### config.mk
export PLATFORM = ihp-sg13g2
export DESIGN_NAME = spram_rmw_ctrl
export DESIGN_NICKNAME = d
export VERILOG_FILES = /design/src/rtl/spram_pkg.sv /design/src/rtl/byte_merge.sv /design/src/rtl/spram_rmw_ctrl.sv
export SDC_FILE = /design/constraint.sdc
export NUM_CORES = 1
export LEC_CHECK = 0
export BUFFER_PORTS_ARGS = -buffer_cell sg13g2_buf_4
export CAP_MARGIN = 20
export CORE_MARGIN = 20
export CORE_UTILIZATION = 55
export DETAILED_ROUTE_END_ITERATION = 8
export HOLD_SLACK_MARGIN = 0.03
export PLACE_DENSITY = 0.84
export SLEW_MARGIN = 20
export SYNTH_ARGS = -nofsm -noshare
export SYNTH_HDL_FRONTEND = slang
export SYNTH_HIERARCHICAL = 1
export SYNTH_SLANG_ARGS = --single-unit
### constraint.sdc
create_clock -name clk -period 3.15 [get_ports clk]
set_input_delay 0.1575 -clock clk [delete_from_list [all_inputs] [get_ports clk]]
set_output_delay 0.1575 -clock clk [all_outputs]
set_load 0.005 [all_outputs]
### src/rtl/spram_pkg.sv
// Types and width helpers shared by the single-port RAM request controller
// and its byte-merge datapath.
package spram_pkg;

  typedef enum logic [2:0] {
    ST_IDLE,
    ST_RD_ISSUE,
    ST_RD_CAPTURE,
    ST_WR_ISSUE,
    ST_RESP
  } spram_ctrl_state_t;

  function automatic int strb_width(input int dw);
    return dw / 8;
  endfunction

  // Byte-offset bits dropped from a byte address to form a word address.
  function automatic int off_bits(input int dw);
    return (dw / 8 > 1) ? $clog2(dw / 8) : 0;
  endfunction

endpackage

### src/rtl/byte_merge.sv
// Per-byte select between an old word and a new word under a byte-strobe
// mask; purely combinational.
module byte_merge
  import spram_pkg::*;
#(
  parameter int DataBusWidth = 32
) (
  input  logic [DataBusWidth-1:0]               i_old,
  input  logic [DataBusWidth-1:0]               i_new,
  input  logic [strb_width(DataBusWidth)-1:0]   i_strb,
  output logic [DataBusWidth-1:0]               o_merged
);

  always_comb begin
    o_merged = i_old;
    for (int i = 0; i < strb_width(DataBusWidth); i++) begin
      if (i_strb[i]) o_merged[i*8 +: 8] = i_new[i*8 +: 8];
    end
  end

endmodule

### src/rtl/spram_rmw_ctrl.sv
// Valid/ready request front end for the single-port synchronous RAM; partial
// stores become a read, a byte merge, then a write. One request in flight.
module spram_rmw_ctrl
  import spram_pkg::*;
#(
  parameter int AddrBusWidth = 32,
  parameter int DataBusWidth = 32
) (
  input  logic                                  clk,
  input  logic                                  rst,
  input  logic                                  req_valid,
  output logic                                  req_ready,
  input  logic [AddrBusWidth-1:0]               req_addr,
  input  logic                                  req_we,
  input  logic [strb_width(DataBusWidth)-1:0]   req_wstrb,
  input  logic [DataBusWidth-1:0]               req_wdata,
  output logic                                  rsp_valid,
  input  logic                                  rsp_ready,
  output logic [DataBusWidth-1:0]               rsp_rdata,
  output logic                                  mem_re,
  output logic                                  mem_we,
  output logic [AddrBusWidth-1:0]               mem_addr,
  output logic [DataBusWidth-1:0]               mem_wdata,
  input  logic [DataBusWidth-1:0]               mem_rdata
);

  localparam int StrbWidth = strb_width(DataBusWidth);
  localparam int OffBits   = off_bits(DataBusWidth);
  localparam logic [AddrBusWidth-1:0] AddrMask =
    ~((AddrBusWidth)'((1 << OffBits) - 1));

  spram_ctrl_state_t           r_state;
  spram_ctrl_state_t           w_next;
  logic [AddrBusWidth-1:0]     r_addr;
  logic [StrbWidth-1:0]        r_wstrb;
  logic [DataBusWidth-1:0]     r_wdata;
  logic [DataBusWidth-1:0]     r_rdata;
  logic                        r_rmw;
  logic [DataBusWidth-1:0]     w_merged;
  logic                        w_fire;
  logic                        w_strb_all;
  logic                        w_strb_none;

  byte_merge #(
    .DataBusWidth(DataBusWidth)
  ) u_merge (
    .i_old    (mem_rdata),
    .i_new    (r_wdata),
    .i_strb   (r_wstrb),
    .o_merged (w_merged)
  );

  // rst gates ready so nothing can be accepted while reset is held.
  assign req_ready   = (r_state == ST_IDLE) && !rst;
  assign w_fire      = req_valid && req_ready;
  assign w_strb_all  = &req_wstrb;
  assign w_strb_none = ~|req_wstrb;

  assign mem_re    = (r_state == ST_RD_ISSUE);
  assign mem_we    = (r_state == ST_WR_ISSUE);
  assign rsp_valid = (r_state == ST_RESP);
  assign mem_addr  = r_addr;
  assign mem_wdata = r_wdata;
  assign rsp_rdata = r_rdata;

  always_comb begin
    w_next = r_state;
    case (r_state)
      ST_IDLE: begin
        if (w_fire) begin
          if (!req_we)          w_next = ST_RD_ISSUE;
          else if (w_strb_all)  w_next = ST_WR_ISSUE;
          else if (w_strb_none) w_next = ST_RESP;
          else                  w_next = ST_RD_ISSUE;
        end
      end
      ST_RD_ISSUE:   w_next = ST_RD_CAPTURE;
      ST_RD_CAPTURE: w_next = r_rmw ? ST_WR_ISSUE : ST_RESP;
      ST_WR_ISSUE:   w_next = ST_RESP;
      ST_RESP:       if (rsp_ready) w_next = ST_IDLE;
      default:       w_next = ST_IDLE;
    endcase
  end

  always_ff @(posedge clk) begin
    if (rst) begin
      r_state <= ST_IDLE;
      r_addr  <= '0;
      r_wstrb <= '0;
      r_wdata <= '0;
      r_rdata <= '0;
      r_rmw   <= 1'b0;
    end else begin
      r_state <= w_next;
      case (r_state)
        ST_IDLE: begin
          if (w_fire) begin
            r_addr  <= req_addr & AddrMask;
            r_wstrb <= req_wstrb;
            r_wdata <= req_wdata;
            // Cleared here so a zero-strobe store never returns stale load data.
            r_rdata <= '0;
            r_rmw   <= req_we && !w_strb_all && !w_strb_none;
          end
        end
        ST_RD_CAPTURE: begin
          if (r_rmw) r_wdata <= w_merged;
          else       r_rdata <= mem_rdata;
        end
        ST_WR_ISSUE: r_rdata <= '0;
        default: ;
      endcase
    end
  end

endmodule

==> results of run 1 <==
==> through the flow <==
stage	worst slack, ns	cell area (um2)	power, W	cells
2_1_floorplan	2.14	11100	0.00225	710
3_3_place_gp	1.61	13500	0.00243	925
3_5_place_dp	1.53	13500	0.00246	925
4_1_cts	1.52	15100	0.00323	1019
5_1_grt	1.27	15100	0.00335	1019
6_report	1.39	15100	0.00324	1019
==> logic make-up (layout without fill, tap and decap cells) <==
family,Yosys count,in the layout,synth area share [%]
AOI/OAI and AO/OA,170,170,16.8
buffers and inverters,102,411,12.3
muxes,32,32,5.61
DFF,102,102,48.3
and+or+nand+nor,200,200,16.8
other,2,104,0.140
==> state kept, by name (all words and copies together), names as in the netlist <==
signal	cells
r_state	3
mem_wdata	32
r_wstrb	4
mem_addr	30
rsp_rdata	32
r_rmw	1
==> final timing paths <==
check | start | end | slack, ns | cells after the start
worst max-delay path | r_state[0] | mem_addr[21] | 1.39 | 9
worst min-delay path | mem_rdata[6] | rsp_rdata[6] | 0.05 | 3
worst max register to register | r_state[0] | mem_addr[21] | 1.39 | 9
worst min register to register | mem_addr[5] | mem_addr[5] | 0.30 | 2
==> Yosys cell counts (all sizes together) <==
cell type	instances	area share (%)
and2	2	0.18
tielo	1	0.070
nor2	40	3.1
nand3b	1	0.12
o21ai	68	6.0
inv	33	1.8
and4	1	0.14
a221oi	33	4.6
nand3	3	0.26
nor3	34	3.1
mux2	32	5.6
buf	69	11
a21o	2	0.25
and3	1	0.12
nand2b	6	0.53
dfrbpq	102	48
nor4	4	0.42
a22oi	2	0.21
nor2b	3	0.30
nand4	32	3.4
nand2	72	5.1
or2	1	0.088
tiehi	1	0.070
a21oi	65	5.7
==> cell type report <==
class	instances	area share, %
Sequential cell	102	33.2
Timing Repair Buffer	351	30.6
Multi-Input combinational cell	402	27.0
Tie cell	104	5.01
Clock buffer	17	2.60
Inverter	33	1.23
Clock inverter	10	0.362
==> worst max-delay path, stage by stage (launching register included) <==
cell      delay [ns]
dfrbpq_1        0.22
buf_1           0.17
nor2_2          0.13
and3_1          0.20
buf_1           0.19
buf_1           0.19
buf_1           0.16
buf_1           0.20
nand2_1         0.12
o21ai_1         0.06
==> timing repair <==
| item | 4_1_cts | 5_1_grt |
|---|---|---|
| setup buffers | 0 | 0 |
| hold endpoints to repair | 68 | 0 |
| hold buffers | 67 | 0 |
==> routing by layer <==
metal | vias to the layer above | track usage [%] | wire length (um)
Metal1 | 2934 | - | -
Metal2 | 2850 | 32.9 | 15600
Metal3 | 219 | 18.4 | 12600
Metal4 | 0 | 0.277 | 1010
Metal5 | - | 0 | 0
==> power by group <==
group	total, W	internal [W]	switching [W]
logic	0.000585	0.000300	0.000285
registers	0.00192	0.00187	0.0000496
clock network	0.000728	0.000393	0.000335
total	0.00324	0.00257	0.000670
==> summary.md, run 1 <==
The flow ran to the end, but the final reports show violations. The final reports fail on max-fanout violations. The flow inserted 0 tap cells.

The total wire length after detailed routing was 29.1 mm; the worst-case headroom to the max-slew limit was 88.3%. The half-perimeter wire length of the detailed placement result is 21.9 mm. The library cells used most frequently in the layout, excluding fill and tap cells, are buf_4, dfrbpq_1, tiehi. The tools report the element type at the critical path start as a register. The run gives 0.00500 mm2 as the register area. Root buffer cell: buf_4. Worst hold slack: 0.0500 ns. For the pin with the worst max-slew slack, the measured transition is 0.293 ns. For the peak supply drop, the log shows 2.80 mV. TritonCTS built the clock tree. After synthesis the cells add up to 0.0104 mm2. The congestion estimate from routability-driven global placement came to 0.585. The total clock buffers created by CTS was 17. The area growth from synthesis to layout is 45.4%. For the number of maximum-capacitance constraint violations, the log shows 0.

The worst setup path is captured at a register. At the worst endpoint, the required time is 3.35 ns. For the largest net degree at the start of global routing, the log shows 17. The first-pass GRT wire length is 44.1 mm. The via total after detailed routing was 6,003; the max-slew violation count was 0. The path category of the worst min-delay check is input port to register.

The count of antenna-violating nets left after detailed routing was 0; the area of the core was 0.0181 mm2. For the number of antenna violations at the first check in global routing, the log shows 0. The clock period minus worst slack works out to 1.76 ns. The most common cell after layout, fill and taps aside is buf_4. The run gives 0 as the total of endpoints with negative setup slack in the final report.

Clock-pin slew was measured on the worst setup and hold paths at 0.04 ns. Of the synthesized area, sequential elements account for 48.3%. Setup repair after global routing left no endpoint under its margin. After global routing the overflow that remains totals 0. The number of max-fanout violations in the final report is 1. The area of the die came out at 0.0314 mm2. The deepest clock path buffer count was 2. For this design the top-level I/O count stands at 205. The vertical extent of the die came out at 177 um. For this run, the total global-route usage over all layers was measured as 12.5%.

The category of the most critical setup path is register to register. After the first detailed-routing iteration, the DRC count stood at 304. Input and output buffers added on the ports amount to 200. For this run, the number of Yosys warnings is 4.

The logs give 4 for the depth of the CTS H-tree and 4 for the first-pass iteration count of the detailed router. For the final setup skew, the log shows 0.00375 ns. The post-cts repair resize count is 0, and the via count of the first global-routing pass is 5,985. Of the cells placed in the final design, the portion with a size suffix greater than 1 is 22.8%. Counting every instance in the synthesized netlist gives 608.

The peak fanout along the critical path is 8. For the layout filler cell count, the log shows 645. The tools report the final core utilization as 83.2%. The post-route setup TNS is 0 ns.

The tools report the footprint of the multi-input gates as 0.00406 mm2. STA puts the critical path data arrival time at 1.96 ns. For the final count of hold timing violations, the log shows 0. The logs give 332 nW for the leakage power total and 35 for the total number of placement rows.

The net count of the finished layout is 1,116. The part of the cycle the worst path needs is 56.0%. The later pin in the worst-skew pair is clocked with a latency of 0.33 ns.

Number of storage elements in the synthesis netlist: 102. CTS sink count: 102. The repair_antennas step left the layout with diodes totalling 0. The number of vias per cell is 5.89. The average instance in the mapped netlist occupies 17.0 um2. The timing-limited maximum frequency is 567 MHz, and the starting utilization of the core area is 57.2%. The detailed-route DRC error count is 0, and the detailed-route wire length per cell is 28.6 um. Floorplan die width: 177 um.

The power per unit of standard cell area was 215 mW/mm2; the number of library cell types mapped by synthesis was 34.
Note: power is estimated with default switching activity, not from simulation.
==> run 2: changes to the inputs <==
--- a/config.mk
+++ b/config.mk
@@ -8,10 +8,10 @@
 export BUFFER_PORTS_ARGS = -buffer_cell sg13g2_buf_4
 export CAP_MARGIN = 20
 export CORE_MARGIN = 20
-export CORE_UTILIZATION = 55
+export CORE_UTILIZATION = 52
 export DETAILED_ROUTE_END_ITERATION = 8
 export HOLD_SLACK_MARGIN = 0.03
-export PLACE_DENSITY = 0.84
+export PLACE_DENSITY = 0.8
 export SLEW_MARGIN = 20
 export SYNTH_ARGS = -nofsm -noshare
 export SYNTH_HDL_FRONTEND = slang
==> constraint.sdc (replaced) <==
create_clock -name clk -period 1.7 [get_ports clk]
set_input_delay 0.085 -clock clk [delete_from_list [all_inputs] [get_ports clk]]
set_output_delay 0.085 -clock clk [all_outputs]
set_load 0.005 [all_outputs]
==> summary.md, run 2 (synthesized netlist as in run 1, its figures left out) <==
The number of max-fanout violations in the final report was 1 (unchanged); the slack of the worst reg-to-reg path was 0.27 ns (-1.11 ns). For the violation count after the first detailed-routing iteration, the log shows 406 (+34%). The worst-case headroom to the max-slew limit is 85.8% (-2.6 points).

The run finished, with violations left. The largest net degree at the start of global routing was 17 (unchanged); the via total after detailed routing was 6,254 (+4.2%). The reg-to-reg critical path startpoint was r_state[2]. Leaving out fill and tap cells, the most frequent cell in the layout is buf_4. Setup repair after global routing left no endpoint under its margin. The run gives 0.0136 mm2 (+0.34%) as the area of placed instances. The worst setup path is launched from a register. The signal arrival time at the worst endpoint was 1.58 ns (-0.38 ns); the clock slew seen by the registers of the worst setup and hold paths was 0.03 ns (about the same). The tools report the number of antenna diodes as 0 (unchanged). The detailed-route wire length per cell works out to 29.6 um (+3.7%). The run gives 4 (unchanged) as the depth of the CTS H-tree.

The slew of the pin with the lowest slew margin was 0.357 ns (+0.0646 ns). The total of endpoints with negative setup slack in the final report is 0 (unchanged). The total number of placement rows is 36 (+2.9%).

The tools report the leakage power total as 365 nW (+9.9%). The tools report the area of the die as 0.0328 mm2 (+4.5%). The run gives 0.611 (+4.4%) as the placer congestion estimate.

The most numerous cell type found on the critical path is buf_1. The part of the cycle the worst path needs was 84.0% (+28 points). Peak supply drop: 10.0 mV (+260%). The tools report the starting utilization of the core area as 54.1% (-3.1 points). TritonCTS built the clock tree. The post-route setup TNS was 0 ns (unchanged).

The logs give 102 (unchanged) for the CTS sink count and 0 (unchanged) for the count of antenna-violating nets left after detailed routing. For the half-perimeter wire length of the detailed placement result, the log shows 21.9 mm (about the same). The deepest clock path buffer count is 2 (unchanged).

Clock period minus worst slack: 1.43 ns (-0.336 ns). The setup path with the least slack is of type register to register. For the summed area of non-filler cells in the final layout, the log shows 0.0159 mm2 (+5.7%).

The path with the worst hold slack has its endpoint at mem_wdata[28]. The floorplan die width was 181 um (+2.2%). The final count of hold timing violations was 0 (unchanged).

The post-cts repair resize count came out at 0 (unchanged). STA classifies the critical path endpoint as a register. The power per unit of standard cell area was 433 mW/mm2 (+100%); the detailed-route DRC error count was 0 (unchanged). The max-slew violation count came out at 0 (unchanged). Peak fanout along the critical path: 8 (unchanged). The tools report the area of the core as 0.0191 mm2 (+5.7%). The number of nets in the finished design is 1,148 (+2.9%).

The checks that failed: max-fanout violations. The final setup skew is 0.00993 ns (+0.00618 ns). The root buffer cell was buf_8. On the critical path, the stage with the largest delay is an instance of nand2b_1.

The via count of the first global-routing pass was 6,238 (+4.2%). The global-route congestion overflow total is 0 (unchanged), and the number of top-level pins is 205 (unchanged). In this run the critical register-to-register path is captured at mem_wdata[18].

The worst hold path belongs to the class input port to register. Walking the worst path, the cells encountered are buf_1 > nor2b_1 > nand2b_1 > buf_1 > a21oi_1 > a221oi_1. The worst reg-to-reg path cell count is 6 (-3).

The ratio of cells with drive above 1 in the final layout is 22.6% (-0.12 points), and the timing-limited maximum frequency is 700 MHz (+24%). The run gives 5 (+1) as the first-pass iteration count of the detailed router. Startpoint of the tightest hold check path: req_wdata[28]. In the layout the commonest cells are buf_4, dfrbpq_1, tiehi.

The run gives 1.85 ns (-1.50 ns) as the data required time at the worst endpoint. Compared with the post-synthesis result, the final layout area differs by 53.7%. The total routing usage reported by global routing was 12.7% (+0.26 points); the vertical extent of the die was 181 um (+2.2%). The number of vias per cell works out to 5.95 (+1.0%).

The logs give 31.2 mm (+7.0%) for the total wire length after detailed routing and 0 (unchanged) for the number of well taps. Number of I/O port buffers: 200 (unchanged). The insertion delay of the later-clocked pin in the worst-skew pair is 0.30 ns (-0.03 ns), and the stage delay of the slowest cell on the critical path is 0.30 ns (+0.08 ns). The first-pass GRT wire length is 47.2 mm (+6.9%), and the total clock buffers created by CTS is 17 (unchanged). The tools report the number of antenna violations at the first check in global routing as 0 (unchanged).

The number of cells on the worst hold path works out to 3 (unchanged). Number of maximum-capacitance constraint violations: 0 (unchanged).
## run 2: cell types whose count changed in the layout (fill, tap and decap cells not counted)
cell	before	now
dlygate4sd3_1	67	95
buf_16	0	16
buf_8	16	1
buf_2	0	5
buf_1	84	82
## run 2: worst max path at each step
stage               startpoint            end  slack [ns]  cells after the start
detailed placement  r_state[2]  mem_wdata[14]        0.35                      6
finish              r_state[2]  mem_wdata[18]        0.27                      6
global placement    r_state[2]   mem_wdata[0]        0.41                      6
global route        r_state[1]   rsp_rdata[4]        0.20                      5
CTS                 r_state[0]     r_state[1]        0.29                      6
floorplan           r_state[1]  mem_wdata[10]        0.69                      6
## run 2: what timing repair did
item | 4_1_cts | 5_1_grt
setup buffers | 0 | 0
hold endpoints to repair | 94 | 0
hold buffers | 95 | 0
## run 2: where the power goes
group	internal [W]	switching (W)
Clock	0.00143	0.000733
Sequential	0.00348	0.0000948
Combinational	0.000598	0.000551
Total	0.00550	0.00138
## run 2: stage by stage
step                hold WS [ns]  total power (W)  instances  setup WS, ns  util, %
finish                    0.0385          0.00688       1051         0.272     83.1
CTS                       0.0307          0.00686       1051         0.287     83.1
global route              0.0316          0.00709       1051         0.198     83.1
floorplan                  0.181          0.00416        710         0.692        -
global placement           0.247          0.00452        929         0.408     70.8
detailed placement         0.248          0.00456        929         0.348     70.8
## run 2: layout make-up
class                      instances  area, um2
clock inverter                    10       54.4
fill                             671       3230
multi-input combinational        402       4060
tie                              104        755
clock buffer                      17        749
inverter                          33        185
timing repair buffer             383       5110
sequential                       102       5000
## run 2: layer usage
layer / GRT usage (%) / wire length (um)
Metal5: 0 / 19
Metal4: 1.04 / 2140
Metal3: 18.2 / 12900
Metal2: 33.6 / 16100
## run 2: critical path, delay by kind of cell, from the launching register on
kind,cells,cell delay (ns)
and+or+nand+nor,2,0.43
AOI/OAI and AO/OA,2,0.25
buffers and inverters,2,0.38
DFF,1,0.23
==> run 3: changes to the inputs <==
--- a/config.mk
+++ b/config.mk
@@ -5,13 +5,14 @@
 export SDC_FILE = /design/constraint.sdc
 export NUM_CORES = 1
 export LEC_CHECK = 0
+export ABC_AREA = 1
 export BUFFER_PORTS_ARGS = -buffer_cell sg13g2_buf_4
 export CAP_MARGIN = 20
 export CORE_MARGIN = 20
-export CORE_UTILIZATION = 52
+export CORE_UTILIZATION = 48
 export DETAILED_ROUTE_END_ITERATION = 8
 export HOLD_SLACK_MARGIN = 0.03
-export PLACE_DENSITY = 0.8
+export PLACE_DENSITY = 0.76
 export SLEW_MARGIN = 20
 export SYNTH_ARGS = -nofsm -noshare
 export SYNTH_HDL_FRONTEND = slang
==> constraint.sdc (replaced) <==
create_clock -name clk -period 1.3 [get_ports clk]
set_input_delay 0.065 -clock clk [delete_from_list [all_inputs] [get_ports clk]]
set_output_delay 0.065 -clock clk [all_outputs]
set_load 0.005 [all_outputs]
==> summary.md, run 3 <==
Total routing usage reported by global routing: 9.96% (-2.8 points). Category of the most critical setup path: register to register. The final reports fail on max-fanout violations.

The CTS sink count came out at 102 (unchanged). The worst-case headroom to the max-slew limit was 92.1% (+6.3 points). The flow ran to the end, but the final reports show violations. The ratio of cells with drive above 1 in the final layout is 29.0% (+6.4 points), and the number of well taps is 0 (unchanged). The top cell type's share of synthesized area was 45.6% (-2.6 points); the via count of the first global-routing pass was 5,895 (-5.5%). The peak supply drop is 24.6 mV (+150%). The via total after detailed routing is 5,807 (-7.1%), and the power per unit of standard cell area is 709 mW/mm2 (+64%). The global routing stage identified its most utilized layer as Metal2. The total number of placement rows came out at 39 (+8.3%).

The Yosys warning count came out at 4 (unchanged). Largest net degree at the start of global routing: 17 (unchanged). The starting utilization of the core area was 49.3% (-4.8 points); the summed area of non-filler cells in the final layout was 0.0166 mm2 (+4.1%). The tree is rooted in a buf_8.

The insertion delay of the later-clocked pin in the worst-skew pair is 0.30 ns (about the same), and the depth of the CTS H-tree is 4 (unchanged). The logs give 497 nW (+36%) for the leakage power total and 762 (+25%) for the cell count after synthesis. The run gives 0.0117 W (+71%) as the overall power consumption. In the layout the commonest cells are buf_4, nand2_1, nor2_1. After synthesis, the most frequently instantiated cells are nand2_1, nor2_1, dfrbpq_1. The number of antenna violations at the first check in global routing is 0 (unchanged). The post-route non-filler standard cell count was 1,198 (+14%); the half-perimeter wire length of the detailed placement result was 20.9 mm (-4.7%).

The violation count after the first detailed-routing iteration was 251 (-38%); the area overhead of the layout relative to synthesis was 51.4%. The number of nets in the finished design is 1,295 (+13%). The run gives 0.0222 mm2 (+16%) as the area of the core.

The post-route setup TNS was 0 ns (unchanged). The peak fanout along the critical path is 8 (unchanged). The largest area contributor in the synthesized netlist is dfrbpq_1. For the number of top-level pins, the log shows 205 (unchanged). The synthesized area divided by synthesized cell count came out at 14.4 um2 (-16%). The tools report the global-route Metal3 utilization as 14.8% (-3.4 points). Setup repair after global routing could not meet its margin everywhere. The count of antenna-violating nets left after detailed routing is 0 (unchanged), and the number of cells on the worst hold path is 5 (+2). The number of vias per cell is 4.85 (-19%), and the clock slew seen by the registers of the worst setup and hold paths is 0.03 ns (about the same). The first-pass iteration count of the detailed router was 4 (-1). The total clock buffers created by CTS is 17 (unchanged).

Among all cell types in the netlist, the one instantiated most often is nand2_1. The first-pass GRT wire length was 40.7 mm (-14%); the floorplan die width was 191 um (+5.5%). TritonCTS built the clock tree. The tools report the area of the die as 0.0365 mm2 (+11%).

For the number of cells after detailed placement, the log shows 1,088 (+17%). The final setup skew was 0.00993 ns (+0.000000280 ns); the worst reg-to-reg path cell count was 7 (+1). The commonest register cell after synthesis is dfrbpq_1. The tools report the global-route Metal4 utilization as 0.124% (-0.91 points). The slew of the pin with the lowest slew margin works out to 0.199 ns (-0.158 ns). The logs give 0 (unchanged) for the detailed-route DRC error count and 27.1 mm (-13%) for the total wire length after detailed routing. The run gives 818 MHz (+17%) as the timing-limited maximum frequency. The tools report the number of library cell types mapped by synthesis as 22 (-35%). Total standard cell area after synthesis: 0.0109 mm2 (+5.7%). The vertical extent of the die works out to 191 um (+5.5%). The global-route congestion overflow total came out at 0 (unchanged).

The tools report the max-slew violation count as 0 (unchanged). The number of I/O port buffers came out at 200 (unchanged). Placer congestion estimate: 0.570 (-6.7%). The element type at the critical path end is a register. The detailed-route wire length per cell works out to 22.6 um (-24%). The element type at the critical path start is a register.

The number of antenna diodes came out at 0 (unchanged). Yosys attributes the largest share of cell area to dfrbpq_1, nand2_1, nand2_2. The logs give 2 (unchanged) for the deepest clock path buffer count and 45.6% (-2.6 points) for the sequential cell area fraction in the yosys report. The tightest min-delay check is of the input port to register type. The number of storage elements in the synthesis netlist was 102 (unchanged); the part of the cycle the worst path needs was 94.0% (+10 points).

The data required time at the worst endpoint is 1.46 ns (-0.39 ns). The number of maximum-capacitance constraint violations is 0 (unchanged), and the clock period minus worst slack is 1.22 ns (-0.206 ns). Most common cell after layout, fill and taps aside: buf_4. The Metal2 track utilization from global routing was 26.3% (-7.3 points); the signal arrival time at the worst endpoint was 1.38 ns (-0.20 ns). The final count of hold timing violations was 0 (unchanged). The worst hold slack came out at 0.0470 ns (+0.00847 ns). The run gives 0.0145 mm2 (+6.7%) as the area of placed instances.

The number of max-fanout violations in the final report was 1 (unchanged). The tools report the total of endpoints with negative setup slack in the final report as 0 (unchanged).
run 3: cell count changes after synthesis, sizes merged, moves of 27 or more:
cell | before | now
mux2 | 32 | 0
nor2 | 40 | 120
nor2b | 3 | 43
o21ai | 68 | 36
nor3 | 34 | 7
a221oi | 33 | 0
nand2 | 72 | 273
a21oi | 65 | 36
nand3 | 3 | 38
nand4 | 32 | 2
run 3: timing repair:
action                                 4_1_cts  5_1_grt
gates resized for setup                      0        3
endpoints found under the hold margin       77        1
setup endpoints to repair                    0       38
hold buffers                                76        1
setup buffers                                0        6
run 3: per-stage QoR:
stage	setup WS, ns	util (%)
2_1_floorplan	0.299	-
3_3_place_gp	0.116	65.1
3_5_place_dp	0.0919	65.1
4_1_cts	0.0445	74.3
5_1_grt	-0.0256	74.6
6_report	0.0780	74.6
run 3: final cells by class:
type,instances,area (um2)
multi-input cells,556,4690
clock inverters,10,54.4
inverters,53,406
repair buffers,356,4920
tie cells,104,755
fillers,1040,5650
clock buffers,17,749
flip-flops and latches,102,5000
run 3: worst paths after layout:
kind | from | slack (ns) | end
max | r_state[2] | 0.08 | mem_addr[17]
max reg2reg | r_state[2] | 0.08 | mem_addr[17]
min | req_wdata[7] | 0.05 | mem_wdata[7]
min reg2reg | mem_addr[12] | 0.30 | mem_addr[12]
run 3: routing by layer:
layer   routed length [um]  up-vias
Metal1                   -     3186
Metal2               15300     2547
Metal3               11300       71
Metal4                 514        3
Metal5                   9        -
run 3: critical path: stages, from the launching register on:
cell and delay, ns:
dfrbpq_1 0.22, nor2_2 0.12, nand2_2 0.10, nor2_2 0.09
nand2_2 0.11, buf_1 0.15, buf_1 0.17, o21ai_1 0.12
run 3: cell families after synthesis:
family | count (synthesis) | share of synthesized area, %
AO/OA/AOI/OAI | 72 | 5.97
buffers and inverters | 102 | 11.4
flip-flops | 102 | 45.6
other | 2 | 0.133
AND/OR/NAND/NOR | 484 | 36.9
run 3: report_power, final:
| part | switching, W | internal (W) |
|---|---|---|
| combinational | 0.00159 | 0.00177 |
| sequential | 0.000313 | 0.00526 |
| clock | 0.000942 | 0.00187 |
